==> config.mk <==
export PLATFORM = ihp-sg13g2
export DESIGN_NAME = tx_uart_fifo
export DESIGN_NICKNAME = d
export VERILOG_FILES = /design/src/rtl/tx_uart_pkg.sv /design/src/rtl/uart_sync_fifo.sv /design/src/rtl/tx_uart_fifo.sv
export SDC_FILE = /design/constraint.sdc
export NUM_CORES = 1
export LEC_CHECK = 0
export BUFFER_PORTS_ARGS = -buffer_cell sg13g2_buf_2
export CAP_MARGIN = 20
export CORE_UTILIZATION = 55
export DETAILED_ROUTE_END_ITERATION = 8
export PLACE_DENSITY_LB_ADDON = 0.15
export SLEW_MARGIN = 0
export SYNTH_ARGS = -nofsm -noshare
export SYNTH_HDL_FRONTEND = slang
export SYNTH_HIERARCHICAL = 1
export SYNTH_SLANG_ARGS = --single-unit
==> constraint.sdc <==
create_clock -name clk -period 4.97 [get_ports clk]
set_clock_uncertainty 0.1 [all_clocks]
set_input_delay 0.994 -clock clk [delete_from_list [all_inputs] [get_ports clk]]
set_output_delay 0.994 -clock clk [all_outputs]
set_load 0.005 [all_outputs]
==> src/rtl/tx_uart_pkg.sv <==
// Shared types and helpers for the configurable UART transmitter:
// FSM states, parity/data-bit encodings and frame-format helper functions.
package tx_uart_pkg;

    typedef enum logic [2:0] {
        ST_IDLE   = 3'd0,
        ST_START  = 3'd1,
        ST_DATA   = 3'd2,
        ST_PARITY = 3'd3,
        ST_STOP   = 3'd4
    } tx_state_e;

    localparam logic [1:0] PAR_NONE = 2'd0;
    localparam logic [1:0] PAR_EVEN = 2'd1;
    localparam logic [1:0] PAR_ODD  = 2'd2;

    localparam logic [1:0] DB_5 = 2'd0;
    localparam logic [1:0] DB_6 = 2'd1;
    localparam logic [1:0] DB_7 = 2'd2;
    localparam logic [1:0] DB_8 = 2'd3;

    function automatic logic [3:0] data_bits_n(input logic [1:0] cfg);
        logic [3:0] n;
        case (cfg)
            DB_5:    n = 4'd5;
            DB_6:    n = 4'd6;
            DB_7:    n = 4'd7;
            DB_8:    n = 4'd8;
            default: n = 4'd8;
        endcase
        return n;
    endfunction

    // Parity over only the used data bits; odd parity is the inverted XOR.
    function automatic logic calc_parity(input logic [7:0] data,
                                         input logic [1:0] cfg,
                                         input logic       odd);
        logic [7:0] mask;
        case (cfg)
            DB_5:    mask = 8'h1F;
            DB_6:    mask = 8'h3F;
            DB_7:    mask = 8'h7F;
            DB_8:    mask = 8'hFF;
            default: mask = 8'hFF;
        endcase
        return (^(data & mask)) ^ odd;
    endfunction

endpackage

==> src/rtl/uart_sync_fifo.sv <==
// Single-clock FIFO with level count; push is ignored when full and pop when empty.
module uart_sync_fifo #(
    parameter  int DEPTH = 4,
    parameter  int WIDTH = 8,
    localparam int AW    = $clog2(DEPTH),
    localparam int LW    = AW + 1
) (
    input  logic             clk,
    input  logic             rst_n,
    input  logic             push_i,
    input  logic [WIDTH-1:0] data_i,
    input  logic             pop_i,
    output logic [WIDTH-1:0] data_o,
    output logic             full_o,
    output logic             empty_o,
    output logic [LW-1:0]    level_o
);

    logic [WIDTH-1:0] mem_q [DEPTH];
    logic [AW-1:0]    wr_ptr_q, wr_ptr_d;
    logic [AW-1:0]    rd_ptr_q, rd_ptr_d;
    logic [LW-1:0]    level_q,  level_d;
    logic             do_push_s;
    logic             do_pop_s;

    assign full_o    = (level_q == LW'(DEPTH));
    assign empty_o   = (level_q == {LW{1'b0}});
    assign level_o   = level_q;
    assign data_o    = mem_q[rd_ptr_q];
    assign do_push_s = push_i && !full_o;
    assign do_pop_s  = pop_i && !empty_o;

    // Pointer and level next-state; pointers wrap naturally since DEPTH is a power of two.
    always_comb begin
        wr_ptr_d = wr_ptr_q;
        rd_ptr_d = rd_ptr_q;
        level_d  = level_q;
        if (do_push_s) begin
            wr_ptr_d = wr_ptr_q + AW'(1);
        end else begin
            wr_ptr_d = wr_ptr_q;
        end
        if (do_pop_s) begin
            rd_ptr_d = rd_ptr_q + AW'(1);
        end else begin
            rd_ptr_d = rd_ptr_q;
        end
        case ({do_push_s, do_pop_s})
            2'b10:   level_d = level_q + LW'(1);
            2'b01:   level_d = level_q - LW'(1);
            default: level_d = level_q;
        endcase
    end

    // Pointer/level registers.
    always_ff @(posedge clk or negedge rst_n) begin
        if (!rst_n) begin
            wr_ptr_q <= {AW{1'b0}};
            rd_ptr_q <= {AW{1'b0}};
            level_q  <= {LW{1'b0}};
        end else begin
            wr_ptr_q <= wr_ptr_d;
            rd_ptr_q <= rd_ptr_d;
            level_q  <= level_d;
        end
    end

    // Storage array, written only on an accepted push.
    always_ff @(posedge clk) begin
        if (do_push_s) begin
            mem_q[wr_ptr_q] <= data_i;
        end
    end

endmodule

==> src/rtl/tx_uart_fifo.sv <==
// Configurable UART transmitter (5-8 data bits, none/even/odd parity, 1-2 stop bits)
// fed by an internal FIFO so queued frames go out back-to-back.
module tx_uart_fifo
    import tx_uart_pkg::*;
#(
    parameter  int DIV_W      = 16,
    parameter  int FIFO_DEPTH = 4,
    localparam int LVL_W      = $clog2(FIFO_DEPTH) + 1
) (
    input  logic             clk,
    input  logic             rst,
    input  logic [DIV_W-1:0] baud_div,
    input  logic [1:0]       cfg_data_bits,
    input  logic [1:0]       cfg_parity,
    input  logic             cfg_stop2,
    input  logic             in_valid,
    input  logic [7:0]       in_data,
    output logic             in_ready,
    output logic             tx_pin,
    output logic             busy,
    output logic             tx_done,
    output logic [LVL_W-1:0] fifo_level
);

    tx_state_e        state_q,    state_d;
    logic [7:0]       shift_q,    shift_d;
    logic             par_bit_q,  par_bit_d;
    logic             par_en_q,   par_en_d;
    logic             stop2_q,    stop2_d;
    logic [2:0]       last_idx_q, last_idx_d;
    logic [2:0]       bit_idx_q,  bit_idx_d;
    logic             stop_idx_q, stop_idx_d;
    logic [DIV_W-1:0] div_q,      div_d;
    logic [DIV_W-1:0] timer_q,    timer_d;
    logic             tx_pin_q,   tx_pin_d;
    logic             tx_done_q,  tx_done_d;

    logic             start_frame_s;
    logic             timer_zero_s;
    logic             fifo_full_s;
    logic             fifo_empty_s;
    logic [7:0]       fifo_data_s;

    uart_sync_fifo #(
        .DEPTH (FIFO_DEPTH),
        .WIDTH (8)
    ) u_fifo (
        .clk     (clk),
        .rst_n   (rst),
        .push_i  (in_valid),
        .data_i  (in_data),
        .pop_i   (start_frame_s),
        .data_o  (fifo_data_s),
        .full_o  (fifo_full_s),
        .empty_o (fifo_empty_s),
        .level_o (fifo_level)
    );

    assign timer_zero_s = (timer_q == {DIV_W{1'b0}});
    assign in_ready     = !fifo_full_s;
    assign tx_pin       = tx_pin_q;
    assign tx_done      = tx_done_q;
    assign busy         = (state_q != ST_IDLE) || !fifo_empty_s;

    // Frame sequencer: tx_pin_d is the line level for the cycle after this edge.
    always_comb begin
        state_d       = state_q;
        shift_d       = shift_q;
        par_bit_d     = par_bit_q;
        par_en_d      = par_en_q;
        stop2_d       = stop2_q;
        last_idx_d    = last_idx_q;
        bit_idx_d     = bit_idx_q;
        stop_idx_d    = stop_idx_q;
        div_d         = div_q;
        timer_d       = timer_zero_s ? div_q : (timer_q - DIV_W'(1));
        tx_pin_d      = tx_pin_q;
        tx_done_d     = 1'b0;
        start_frame_s = 1'b0;

        case (state_q)
            ST_IDLE: begin
                timer_d       = timer_q;
                tx_pin_d      = 1'b1;
                start_frame_s = !fifo_empty_s;
            end
            ST_START: begin
                if (timer_zero_s) begin
                    state_d   = ST_DATA;
                    bit_idx_d = 3'd0;
                    tx_pin_d  = shift_q[0];
                end else begin
                    state_d   = ST_START;
                end
            end
            ST_DATA: begin
                if (timer_zero_s && (bit_idx_q == last_idx_q)) begin
                    state_d    = par_en_q ? ST_PARITY : ST_STOP;
                    tx_pin_d   = par_en_q ? par_bit_q : 1'b1;
                    stop_idx_d = 1'b0;
                end else if (timer_zero_s) begin
                    bit_idx_d  = bit_idx_q + 3'd1;
                    shift_d    = {1'b0, shift_q[7:1]};
                    tx_pin_d   = shift_q[1];
                end else begin
                    state_d    = ST_DATA;
                end
            end
            ST_PARITY: begin
                if (timer_zero_s) begin
                    state_d    = ST_STOP;
                    stop_idx_d = 1'b0;
                    tx_pin_d   = 1'b1;
                end else begin
                    state_d    = ST_PARITY;
                end
            end
            ST_STOP: begin
                if (timer_zero_s && stop2_q && !stop_idx_q) begin
                    stop_idx_d = 1'b1;
                end else if (timer_zero_s) begin
                    // Final stop period ends: chain straight into the next frame if one is queued.
                    tx_done_d     = 1'b1;
                    state_d       = ST_IDLE;
                    tx_pin_d      = 1'b1;
                    start_frame_s = !fifo_empty_s;
                end else begin
                    state_d       = ST_STOP;
                end
            end
            default: begin
                state_d  = ST_IDLE;
                tx_pin_d = 1'b1;
                timer_d  = {DIV_W{1'b0}};
            end
        endcase

        if (start_frame_s) begin
            state_d    = ST_START;
            shift_d    = fifo_data_s;
            par_bit_d  = calc_parity(fifo_data_s, cfg_data_bits, (cfg_parity == PAR_ODD));
            par_en_d   = (cfg_parity == PAR_EVEN) || (cfg_parity == PAR_ODD);
            stop2_d    = cfg_stop2;
            last_idx_d = 3'(data_bits_n(cfg_data_bits) - 4'd1);
            div_d      = baud_div;
            timer_d    = baud_div;
            tx_pin_d   = 1'b0;
        end else begin
            shift_d    = shift_d;
        end
    end

    // FSM, shadow configuration and output registers; reset forces the line idle at once.
    always_ff @(posedge clk or negedge rst) begin
        if (!rst) begin
            state_q    <= ST_IDLE;
            shift_q    <= 8'd0;
            par_bit_q  <= 1'b0;
            par_en_q   <= 1'b0;
            stop2_q    <= 1'b0;
            last_idx_q <= 3'd7;
            bit_idx_q  <= 3'd0;
            stop_idx_q <= 1'b0;
            div_q      <= {DIV_W{1'b0}};
            timer_q    <= {DIV_W{1'b0}};
            tx_pin_q   <= 1'b1;
            tx_done_q  <= 1'b0;
        end else begin
            state_q    <= state_d;
            shift_q    <= shift_d;
            par_bit_q  <= par_bit_d;
            par_en_q   <= par_en_d;
            stop2_q    <= stop2_d;
            last_idx_q <= last_idx_d;
            bit_idx_q  <= bit_idx_d;
            stop_idx_q <= stop_idx_d;
            div_q      <= div_d;
            timer_q    <= timer_d;
            tx_pin_q   <= tx_pin_d;
            tx_done_q  <= tx_done_d;
        end
    end

endmodule

Word-level counts from Yosys, hierarchy flattened
Memory sizes are Yosys's and may differ from the RTL's.
Cells that the tools add are included.
Widths: inputs -> output; s select.
- register bits after elaboration: 62
- memory bits (writable): 32
- input port bits: 32
- output and inout port bits: 7
- word-level logic and storage cells: 122
- memories kept: 1
- memory list (memory ; depth ; width ; rd ports ; clocked after Yosys merged registers in ; wr ports ; RTL line ; source):
    u_fifo.mem_q ; 4 ; 8 ; 1 ; 0 ; 1 ; uart_sync_fifo.sv:19 ; logic [WIDTH-1:0] mem_q [DEPTH];
- add/subtract/negate cells: 7
- equality and inequality tests: 25
- multiplexer cells: 45
- bitwise logic cells: 2
- reduce and logical (&&, ||, !) cells: 27
- operator list (cell ; number):
    $mux 8 ; 5
    $mux 3 ; 11
    $mux 16 ; 2
    $pmux 16 s2 ; 1
    $pmux 8 s4 ; 1
    $mux 1 ; 17
    $logic_not 16->1 ; 1
    $sub 16x1->16 const B ; 1
    $pmux 3 s5 ; 1
    $ne 2x2->1 const B ; 6
    $pmux 3 s2 ; 2
    $pmux 3 s4 ; 1
    $reduce_and 3->1 ; 3
    $and 8x8->8 ; 1
    $eq 2x2->1 const B ; 4
    $ne 4x3->1 const B ; 2
    $reduce_and 4->1 ; 2
    $reduce_bool 2->1 ; 4
    $reduce_xor 8->1 ; 1
    $add 3x1->3 const B ; 2
    $eq 2x1->1 const B ; 3
    $eq 3x2->1 const B ; 2
    $eq 3x3->1 const B ; 2
    $logic_not 3->1 ; 2
    17 further kinds ; 29

Logic depth before layout (Yosys ltp)
Gate-level depths: netlist (run 1).
- depth after elaboration: 9
- mapped depth: 14
- gate-level depth less buffers: 9

Modules after synthesis
Netlist (run 1), hierarchy kept.
- modules (own cells, without submodules) (module ; times used ; cells an instance ; area an instance (um^2) ; sequential area each (um^2)):
    tx_uart_fifo ; 1 ; 309 ; 5388.1 ; 2645.4
    uart_sync_fifo ; 1 ; 127 ; 3322.2 ; 1910.6

Worst setup path before layout (run 1)
Ideal clock, no wire load.
- kind: register to output
- start: reg u_fifo.level_q[0], in the netlist u_fifo/level_o[0]
- end: out busy
- arrival time: 0.833 ns
- path slack: 3.043 ns
- stages on the path, launching flop included: 6
- path buffers: 2
- cells stage by stage: dfrbpq_1 buf_8 nor3_1 and3_1 buf_1 inv_1
- cells in the longest elaborated chain, start to end: 3
- ends and longest elaborated chain (element ; RTL line ; source):
    start: declaration ; uart_sync_fifo.sv:22 ; logic [LW-1:0] level_q, level_d;
    start signal: assignment ; uart_sync_fifo.sv:60 ; level_q <= {LW{1'b0}};
    start signal: assignment ; uart_sync_fifo.sv:64 ; level_q <= level_d;
    $logic_not 3->1 ; uart_sync_fifo.sv:27 ; assign empty_o = (level_q == {LW{1'b0}});
    net fifo_empty_s ; tx_uart_fifo.sv:41 ; logic fifo_empty_s;
    $logic_not 1->1 ; tx_uart_fifo.sv:63 ; assign busy = (state_q != ST_IDLE) || !fifo_empty_s;
    $logic_or 1x1->1 ; tx_uart_fifo.sv:63 ;
    end: declaration ; tx_uart_fifo.sv:20 ; output logic busy,
The timed path passes the listed nets, and every way through them passes these cells.

Final worst setup path (run 1)
- start: reg u_fifo.level_q[2], in the netlist u_fifo/level_o[2]
- end: out busy
The elaborated chain is that of the path after synthesis.

==> results of run 1 <==
==> per-stage QoR <==
stage               util (%)  cells  setup slack (ns)
global placement        60.8    514              2.88
detailed placement      60.8    514              2.83
CTS                     63.5    534              2.46
global route            63.5    534              2.29
finish                  63.5    534              2.47
floorplan                  -    467              3.04
==> cells by family after synthesis <==
| logic type | synth area share (%) |
|---|---|
| xor gates and xnor gates | 4.17 |
| and+or+nand+nor | 13.3 |
| muxes | 16.2 |
| buffers and inverters | 5.17 |
| DFF | 52.3 |
| other | 0.0833 |
| AOI/OAI and AO/OA | 8.78 |
==> worst reg2reg max path, stage delays in order, from the launching register on <==
cell      delay (ns)
dfrbpq_1        0.21
nor4_2          0.27
nand3_1         0.29
or3_1           0.22
a21o_1          0.21
inv_8           0.07
buf_1           0.15
buf_1           0.16
nand2_1         0.08
o21ai_1         0.10
nor2_1          0.05
a21oi_1         0.07
==> layout make-up <==
class | count | area [um^2] | share of cell area (%)
sequential | 93 | 4560 | 47.4
multi-input combinational | 295 | 3700 | 38.4
tie | 32 | 232 | 2.41
timing repair buffer | 70 | 577 | 6.00
inverter | 24 | 149 | 1.55
clock buffer | 17 | 392 | 4.07
clock inverter | 3 | 16.3 | 0.170
==> routing by layer <==
metal	track usage [%]	vias to the layer above
Metal1	-	1779
Metal2	19.9	1552
Metal3	11.9	81
Metal4	0	0
Metal5	0	-
==> synth_stat cells (all sizes together) (3+ instances only) <==
library cell	number	area, um^2
mux4	8	305
mux2	61	1110
a21oi	15	136
dfrbpq	93	4560
nor3	11	122
xor2	7	102
inv	24	149
nor2	23	171
nor4	6	87.1
a22oi	18	195
xnor2	18	261
nor2b	7	67.1
nand2b	18	163
and2	3	27.2
nand3	11	99.8
a21o	4	50.8
and3	3	38.1
buf	23	301
nand4	3	32.7
o21ai	39	354
nand3b	5	63.5
nand2	27	203
==> how the worst max path moves through the flow <==
stage | slack, ns | to | cells after the start
after floorplan | 3.04 | busy | 5
after CTS | 2.46 | busy | 4
final | 2.47 | busy | 4
after detailed placement | 2.83 | busy | 4
after global placement | 2.88 | busy | 4
after global routing | 2.29 | busy | 4
==> power by group through the flow <==
stage | clock (W) | sequential [W] | combinational, W
2_1_floorplan | 0 | 0.00136 | 0.000360
3_3_place_gp | 0 | 0.00138 | 0.000414
3_5_place_dp | 0 | 0.00139 | 0.000426
4_1_cts | 0.000437 | 0.00138 | 0.000429
5_1_grt | 0.000465 | 0.00140 | 0.000476
6_report | 0.000425 | 0.00138 | 0.000426
==> state kept, by name, summed over array words and instances, names as in the netlist, 2 cells and up <==
signal	flops
u_fifo/wr_ptr_q	2
timer_q	16
last_idx_q	2
shift_q	8
u_fifo/level_o	3
bit_idx_q	3
u_fifo/mem_q	32
u_fifo/rd_ptr_q	2
div_q	16
state_q	3
==> impl_metrics.json, run 1 <==
{
  "outcome": "finished with violations",
  "failing_checks": "max-fanout violations",
  "grt_pass1_wl_um": 23100,
  "antenna_left": 0,
  "seq_area_frac_synth_pct": 52.3,
  "vias": 3412,
  "clock_path_buffers": 2,
  "cts_setup_buffers": 0,
  "holdPathEnd": "u_fifo/rd_ptr_q[1]",
  "report.final.hold_viol_count": 0,
  "ios": 39,
  "total_die_area_um2": 25900,
  "sink_count_of_the_clock_tree": 93,
  "detailed_place.area_um2": 9210,
  "worst_ep_required_time_ns": 3.88,
  "final-max-slew-violation-count": 0,
  "tritoncts": "done",
  "chipHeight_um": 161,
  "critPathLaunch": "u_fifo/level_o[2]",
  "detail_route.drc_violations": 0,
  "htree_num_levels": 4,
  "holdBufCountCts": 0,
  "arrival_ns": 1.40,
  "power.share.switching_pct": 20.3,
  "max_slew.worst_pin.slew_ns": 0.487,
  "weighted_congestion_reported_at_the_end_of_routability_driven_placement": 0.463,
  "post_synth_num_cell_types": 37,
  "post_synth_instance_area_um2": 8710,
  "power.internal_w": 0.00178,
  "critical-path-top-delay-family": "simple AND/OR/NAND/NOR gates",
  "number_of_antenna_violations_at_the_first_check_in_global_routing": 0,
  "irDropWorstVdd_uv": 2390,
  "slew-limit-headroom_pct": 80.6,
  "path_clk_slew_ns": 0.03,
  "reg2reg_to": "u_fifo/level_o[1]",
  "cp_slowest_cell": "nor3_1",
  "p_clk_share_pct": 19.1,
  "drt-wirelength-per-cell_um": 26.4,
  "antenna_cells": 0,
  "layout.cells.most_common_list": "dfrbpq_1, mux2_1, o21ai_1",
  "postCtsResizedCells": 0,
  "fanout_violations": 1,
  "drt_wl_total_um": 14100,
  "seq_power_share_pct": 61.8,
  "wl_metal4_um": 440,
  "drt_pre_antenna_iters": 4,
  "die_x_um": 161,
  "cts_bufs_inserted": 17,
  "clk_root_buffer_cell": "buf_4",
  "ys_ff_latch": 93,
  "fmax_ghz": 0.401,
  "worst_hold_startpoint": "u_fifo/rd_ptr_q[1]",
  "crit_chain": "nor3_1 -> and3_1 -> inv_1 -> buf_2",
  "hold_slack_ns": 0.181,
  "metal3RoutedLength_um": 6140,
  "setup_repair_after_global_routing_missed_its_margin": "no",
  "layout_commonest_cell": "dfrbpq_1",
  "worstReg2RegStart": "timer_q[8]",
  "power_density_nw_per_um2": 232,
  "worstHoldPathType": "reg2reg",
  "worst-r2r-setup-slack_ns": 2.86,
  "routedLengthmetal2_um": 7540,
  "global_route.usage.total_pct": 7.73,
  "yosys_most_used_dff": "dfrbpq_1",
  "worstSkewPairLatency_ns": 0.33,
  "post-route-period-util_pct": 50.2,
  "largest_net_degree_at_the_start_of_global_routing": 17,
  "path_class": "reg2out",
  "initialDrtViolationCount": 202,
  "setup.worst_path.end_class": "output pin",
  "route.top_layer_used": "Metal4",
  "worst_hold_path.num_cells": 1,
  "first_global_vias": 3602,
  "drt-vias-per-instance": 6.39,
  "p_switching_w": 0.000453,
  "placementRows": 32,
  "max_cap_violations": 0,
  "ys.warnings.count": 4,
  "worstRegToRegCells": 11,
  "leakage_nw": 403,
  "setup_tns_ns": 0,
  "combPwrFrac_pct": 19.1,
  "finalSetupViolCount": 0,
  "finalPower_w": 0.00223,
  "gr-total-overflow": 0,
  "synthCells": 436,
  "nets": 565,
  "floorplan.initialDensity_pct": 57.5,
  "worst_setup_path_start_kind": "register",
  "slowest_cell_delay_on_critical_path_ns": 0.31,
  "fillers": 738,
  "final.min_clock_period_ns": 2.50,
  "crit_path_max_fanout": 8,
  "dp_hpwl_um": 10700,
  "area.growth.synth_to_final_pct": 10.4,
  "fp.coreArea_um2": 15200,
  "drive_above_1_share_pct": 12.4,
  "io_buffers": 38,
  "stdcell_area_um2": 9620,
  "floorplan.tapcells": 0,
  "syn-mean-instance-area_um2": 20.0,
  "worstPathBufferInverterCount": 2
}
(Power assumes the default switching activity.)
==> run 2: changes to the inputs <==
--- a/config.mk
+++ b/config.mk
@@ -7,7 +7,7 @@
 export LEC_CHECK = 0
 export BUFFER_PORTS_ARGS = -buffer_cell sg13g2_buf_2
 export CAP_MARGIN = 20
-export CORE_UTILIZATION = 55
+export CORE_UTILIZATION = 54
 export DETAILED_ROUTE_END_ITERATION = 8
 export PLACE_DENSITY_LB_ADDON = 0.15
 export SLEW_MARGIN = 0
==> constraint.sdc (replaced) <==
create_clock -name clk -period 2.1 [get_ports clk]
set_clock_uncertainty 0.1 [all_clocks]
set_input_delay 0.42 -clock clk [delete_from_list [all_inputs] [get_ports clk]]
set_output_delay 0.42 -clock clk [all_outputs]
set_load 0.005 [all_outputs]
==> impl_metrics.json, run 2 (synthesis results as in run 1) <==
{
  "layout.cells.most_common_list": "dfrbpq_1, mux2_1, buf_2",
  "max_flop_register": "u_fifo/mem_q",
  "slew-limit-headroom_pct": 81.9,
  "largest_net_degree_at_the_start_of_global_routing": 17,
  "p_switching_w": 0.00108,
  "final-max-slew-violation-count": 0,
  "report.final.hold_viol_count": 0,
  "antenna_left": 0,
  "holdBufCountCts": 0,
  "antenna_cells": 0,
  "worst_hold_startpoint": "cfg_data_bits[1]",
  "gr-total-overflow": 0,
  "detail_route.drc_violations": 0,
  "drt-vias-per-instance": 6.22,
  "largest_registers": "u_fifo/mem_q x32, div_q x16, timer_q x16",
  "power.internal_w": 0.00421,
  "critPathLaunch": "state_q[0]",
  "dp_hpwl_um": 10600,
  "final_critical_path_setup_slack_ns": 0.266,
  "power.share.switching_pct": 20.4,
  "path_clk_slew_ns": 0.03,
  "arrival_ns": 1.31,
  "initialDrtViolationCount": 205,
  "hold_slack_ns": 0.146,
  "die_x_um": 162,
  "final.min_clock_period_ns": 1.83,
  "clk_root_buffer_cell": "buf_4",
  "final_cell_count_no_fill": 541,
  "floorplan.tapcells": 0,
  "vias": 3366,
  "outcome": "finished with violations",
  "failing_checks": "max-fanout violations",
  "io_buffers": 38,
  "clock_path_buffers": 2,
  "htree_num_levels": 4,
  "number_of_antenna_violations_at_the_first_check_in_global_routing": 0,
  "layout_commonest_cell": "dfrbpq_1",
  "fmax_ghz": 0.545,
  "finalSetupViolCount": 0,
  "post-route-period-util_pct": 87.3,
  "fillers": 802,
  "p_clk_share_pct": 19.2,
  "crit_path_max_fanout": 7,
  "weighted_congestion_reported_at_the_end_of_routability_driven_placement": 0.491,
  "worst_setup_path_start_kind": "register",
  "chipHeight_um": 162,
  "sink_count_of_the_clock_tree": 93,
  "worstSkewPairLatency_ns": 0.34,
  "drt-wirelength-per-cell_um": 25.8,
  "grt_pass1_wl_um": 22700,
  "worst_ep_required_time_ns": 1.58,
  "leakage_nw": 437,
  "first_global_vias": 3611,
  "drt_wl_total_um": 14000,
  "placementRows": 33,
  "irDropWorstVdd_uv": 5610,
  "global_route.usage.total_pct": 7.48,
  "power_density_nw_per_um2": 545,
  "largest_register_ffs": 32,
  "fp.coreArea_um2": 15800,
  "max_cap_violations": 0,
  "place.detailed.instances": 521,
  "ios": 39,
  "area.growth.synth_to_final_pct": 11.4,
  "setup_tns_ns": 0,
  "worstHoldPathType": "in2reg",
  "setup.worst_path.end_class": "output pin",
  "path_class": "reg2out",
  "tritoncts": "done",
  "nets": 572,
  "combPwrFrac_pct": 18.9,
  "fanout_violations": 1,
  "dp_worst_setup_slack_ns": 0.350,
  "setup_repair_after_global_routing_missed_its_margin": "no",
  "cts_setup_buffers": 0,
  "max_slew.worst_pin.slew_ns": 0.453,
  "drive_above_1_share_pct": 13.3,
  "floorplan.initialDensity_pct": 55.1,
  "worstReg2RegStart": "timer_q[0]",
  "cts_bufs_inserted": 17,
  "drt_pre_antenna_iters": 4,
  "seq_power_share_pct": 61.9,
  "total_die_area_um2": 26200
}
run 2: changes by cell type in the layout (fill, tap and decap cells not counted):
cell | previous run | this run
nor3_1 | 8 | 7
buf_4 | 1 | 2
nor3_2 | 3 | 4
buf_2 | 38 | 41
buf_8 | 16 | 17
buf_1 | 32 | 34
run 2: routing by layer:
metal / routed length [um] / track usage [%] / vias up
Metal3: 5980 / 11.7 / 43
Metal2: 7760 / 19.0 / 1531
Metal4: 234 / 0.121 / 0
Metal5: 0 / 0 / -
Metal1: - / - / 1792
run 2: power by group through the flow:
stage                     logic, W  registers [W]  clock network [W]
after floorplan           0.000852        0.00321                  0
final                      0.00100        0.00327            0.00102
after global placement    0.000983        0.00329                  0
after detailed placement   0.00100        0.00330                  0
after global routing       0.00110        0.00332            0.00111
after CTS                  0.00101        0.00328            0.00104
run 2: cell type report:
cell class	instances	area, um^2	area share (%)
multi-input cells	295	3710	38.2
clock inverters	3	16.3	0.168
inverters	24	149	1.53
tie cells	32	232	2.39
clock buffers	17	392	4.04
flip-flops and latches	93	4560	46.9
repair buffers	77	657	6.77
run 2: final timing paths:
path	to	slack [ns]	depth (start not counted)
setup reg to reg	timer_q[1]	0.33	8
hold reg to reg	par_bit_q	0.18	2
max in group asynchronous	timer_q[2]	1.16	3
setup / recovery	busy	0.27	4
min in group asynchronous	shift_q[1]	0.26	1
hold / removal	last_idx_q[1]	0.15	2
run 2: repair_timing:
item / 4_1_cts / 5_1_grt
resized for setup: 0 / 1
hold endpoints to repair: 0 / 0
setup endpoints to repair: 0 / 1
run 2: worst max-delay path, stage by stage, from the launching register on:
cell	delay, ns
dfrbpq_1	0.24
nor2_1	0.21
and3_1	0.27
inv_1	0.15
buf_2	0.11
run 2: stage by stage:
| stage | utilization (%) | instance area, um^2 | power [W] |
|---|---|---|---|
| after floorplan | - | 8940 | 0.00406 |
| after global placement | 58.8 | 9290 | 0.00427 |
| after detailed placement | 58.8 | 9290 | 0.00430 |
| after CTS | 61.4 | 9700 | 0.00532 |
| after global routing | 61.4 | 9710 | 0.00554 |
| final | 61.4 | 9710 | 0.00529 |
==> run 3: changes to the inputs <==
--- a/config.mk
+++ b/config.mk
@@ -7,8 +7,10 @@
 export LEC_CHECK = 0
 export BUFFER_PORTS_ARGS = -buffer_cell sg13g2_buf_2
 export CAP_MARGIN = 20
-export CORE_UTILIZATION = 54
+export CORE_UTILIZATION = 55
+export CTS_CLUSTER_DIAMETER = 30
 export DETAILED_ROUTE_END_ITERATION = 8
+export GPL_TIMING_DRIVEN = 0
 export PLACE_DENSITY_LB_ADDON = 0.15
 export SLEW_MARGIN = 0
 export SYNTH_ARGS = -nofsm -noshare
==> constraint.sdc (replaced) <==
create_clock -name clk -period 1.75 [get_ports clk]
set_clock_uncertainty 0.1 [all_clocks]
set_input_delay 0.35 -clock clk [delete_from_list [all_inputs] [get_ports clk]]
set_output_delay 0.35 -clock clk [all_outputs]
set_load 0.005 [all_outputs]
==> impl_metrics.json, run 3 (synthesis results as in run 1) <==
{
  "outcome": "finished with violations",
  "failing_checks": "max-fanout violations, negative setup slack",
  "worst-r2r-setup-slack_ns": -0.04,
  "antenna_cells": 0,
  "first_global_vias": 3835,
  "worst_ep_required_time_ns": 1.86,
  "antenna_left": 0,
  "drt_pre_antenna_iters": 4,
  "largest_registers": "u_fifo/mem_q x32, div_q x16, timer_q x16",
  "cts_bufs_inserted": 17,
  "arrival_ns": 1.90,
  "slew-limit-headroom_pct": 83.6,
  "holdBufCountCts": 0,
  "max_flop_register": "u_fifo/mem_q",
  "gr-total-overflow": 0,
  "stdcell_area_um2": 10500,
  "nets": 621,
  "largest_register_ffs": 32,
  "setup_repair_after_global_routing_missed_its_margin": "yes",
  "finalSetupViolCount": 3,
  "floorplan.tapcells": 0,
  "seq_area_um2": 4560,
  "initialDrtViolationCount": 249,
  "drt-vias-per-instance": 6.32,
  "global_route.usage.total_pct": 8.78,
  "drt-wirelength-per-cell_um": 28.0,
  "tritoncts": "done",
  "number_of_antenna_violations_at_the_first_check_in_global_routing": 0,
  "slowest_cell_delay_on_critical_path_ns": 0.24,
  "grt_pass1_wl_um": 25700,
  "worstHoldPathType": "in2reg",
  "total_die_area_um2": 25900,
  "detailed_place.area_um2": 9520,
  "max_cap_violations": 0,
  "area.growth.synth_to_final_pct": 21.1,
  "final_critical_path_setup_slack_ns": -0.0397,
  "layout.cells.most_common_list": "dfrbpq_1, mux2_1, buf_2",
  "path_class": "reg2reg",
  "die_x_um": 161,
  "io_buffers": 37,
  "setup_tns_ns": -0.0673,
  "final-max-slew-violation-count": 0,
  "reg2reg_to": "u_fifo/level_o[1]",
  "drt_wl_total_um": 16500,
  "dp_hpwl_um": 11600,
  "critical-path-top-delay-family": "simple AND/OR/NAND/NOR gates",
  "multi_input_area_um2": 3770,
  "clk_root_buffer_cell": "buf_4",
  "fmax_ghz": 0.559,
  "htree_num_levels": 4,
  "floorplan.initialDensity_pct": 57.5,
  "cp_slowest_cell": "or4_1",
  "sink_count_of_the_clock_tree": 93,
  "detail_route.drc_violations": 0,
  "largest_net_degree_at_the_start_of_global_routing": 17,
  "worst_hold_path.num_cells": 3,
  "worst_setup_path_start_kind": "register",
  "vias": 3730,
  "holdPathEnd": "div_q[1]",
  "crit_path_max_fanout": 8,
  "drive_above_1_share_pct": 20.8,
  "worst_hold_startpoint": "baud_div[1]",
  "fanout_violations": 1,
  "leakage_nw": 368,
  "chipHeight_um": 161,
  "power_density_nw_per_um2": 619,
  "final.min_clock_period_ns": 1.79,
  "worstReg2RegStart": "timer_q[0]",
  "fillers": 671,
  "max_slew.worst_pin.slew_ns": 0.411,
  "setup.worst_path.end_class": "register",
  "worstSkewPairLatency_ns": 0.34,
  "clock_path_buffers": 2,
  "worstRegToRegCells": 14,
  "placementRows": 32,
  "worstPathBufferInverterCount": 6,
  "weighted_congestion_reported_at_the_end_of_routability_driven_placement": 0.465,
  "crit_chain": "or4_1 -> nand2b_1 -> buf_2 -> or3_1 -> a21o_1 -> buf_8 -> inv_8 -> buf_16 -> buf_16 -> buf_16 -> nand2_2 -> o21ai_1 -> nor2_1 -> a21oi_1",
  "report.final.hold_viol_count": 0,
  "layout_commonest_cell": "dfrbpq_1",
  "path_common_cell": "buf_16",
  "path_clk_slew_ns": 0.04,
  "ios": 39,
  "irDropWorstVdd_uv": 7880,
  "post-route-period-util_pct": 102,
  "fp.coreArea_um2": 15200
}
[run 3: worst max-delay path by stage]
| stage | startpoint | slack [ns] | end | cells after the start |
|---|---|---|---|---|
| after floorplan | timer_q[0] | 0.02 | u_fifo/level_o[0] | 14 |
| after global placement | timer_q[8] | -0.12 | u_fifo/level_o[0] | 12 |
| after detailed placement | timer_q[0] | -0.62 | u_fifo/level_o[0] | 17 |
| after CTS | timer_q[1] | -0.07 | u_fifo/level_o[0] | 16 |
| after global routing | timer_q[0] | -0.13 | u_fifo/level_o[1] | 14 |
| final | timer_q[0] | -0.04 | u_fifo/level_o[1] | 14 |
[run 3: cell type report]
cell class	instances	share of cell area (%)
buffer	21	3.39
tie	32	2.20
sequential	93	43.3
clock inverter	3	0.155
clock buffer	17	3.72
multi-input combinational	295	35.7
inverter	24	1.46
timing repair buffer	105	10.1
[run 3: repair_timing]
item | CTS | global route
gates resized for setup | 42 | 25
setup buffers | 28 | 18
endpoints found under the setup margin | 51 | 56
pin swaps | 9 | 13
[run 3: metrics by stage]
stage	hold slack, ns	total power (W)	util [%]	cells	worst slack, ns
final	0.0769	0.00652	69.6	590	-0.0397
after CTS	0.0597	0.00651	68.4	580	-0.0747
after global routing	0.0353	0.00682	69.6	590	-0.135
after detailed placement	0.188	0.00524	62.8	534	-0.615
after global placement	0.172	0.00515	61.4	504	-0.121
after floorplan	0.162	0.00488	-	467	0.0220
[run 3: report_power, final]
part / total, W / internal [W] / switching (W)
combinational: 0.00138 / 0.000802 / 0.000579
sequential: 0.00392 / 0.00365 / 0.000271
clock: 0.00122 / 0.000695 / 0.000527
[run 3: layer usage]
metal | share of wire (%) | track usage, % | up-vias | routed length [um]
Metal5 | 0 | 0 | - | 0
Metal2 | 57 | 23.7 | 1731 | 9360
Metal4 | 2.7 | 0.0876 | 2 | 451
Metal1 | - | - | 1901 | -
Metal3 | 41 | 12.6 | 96 | 6710
[run 3: worst register-to-register path, stage delays in order, from the launching register on]
cell	delay, ns
dfrbpq_2	0.19
or4_1	0.24
nand2b_1	0.11
buf_2	0.10
or3_1	0.16
a21o_1	0.14
buf_8	0.09
inv_8	0.03
buf_16	0.06
buf_16	0.06
buf_16	0.07
nand2_2	0.04
o21ai_1	0.13
nor2_1	0.08
a21oi_1	0.07
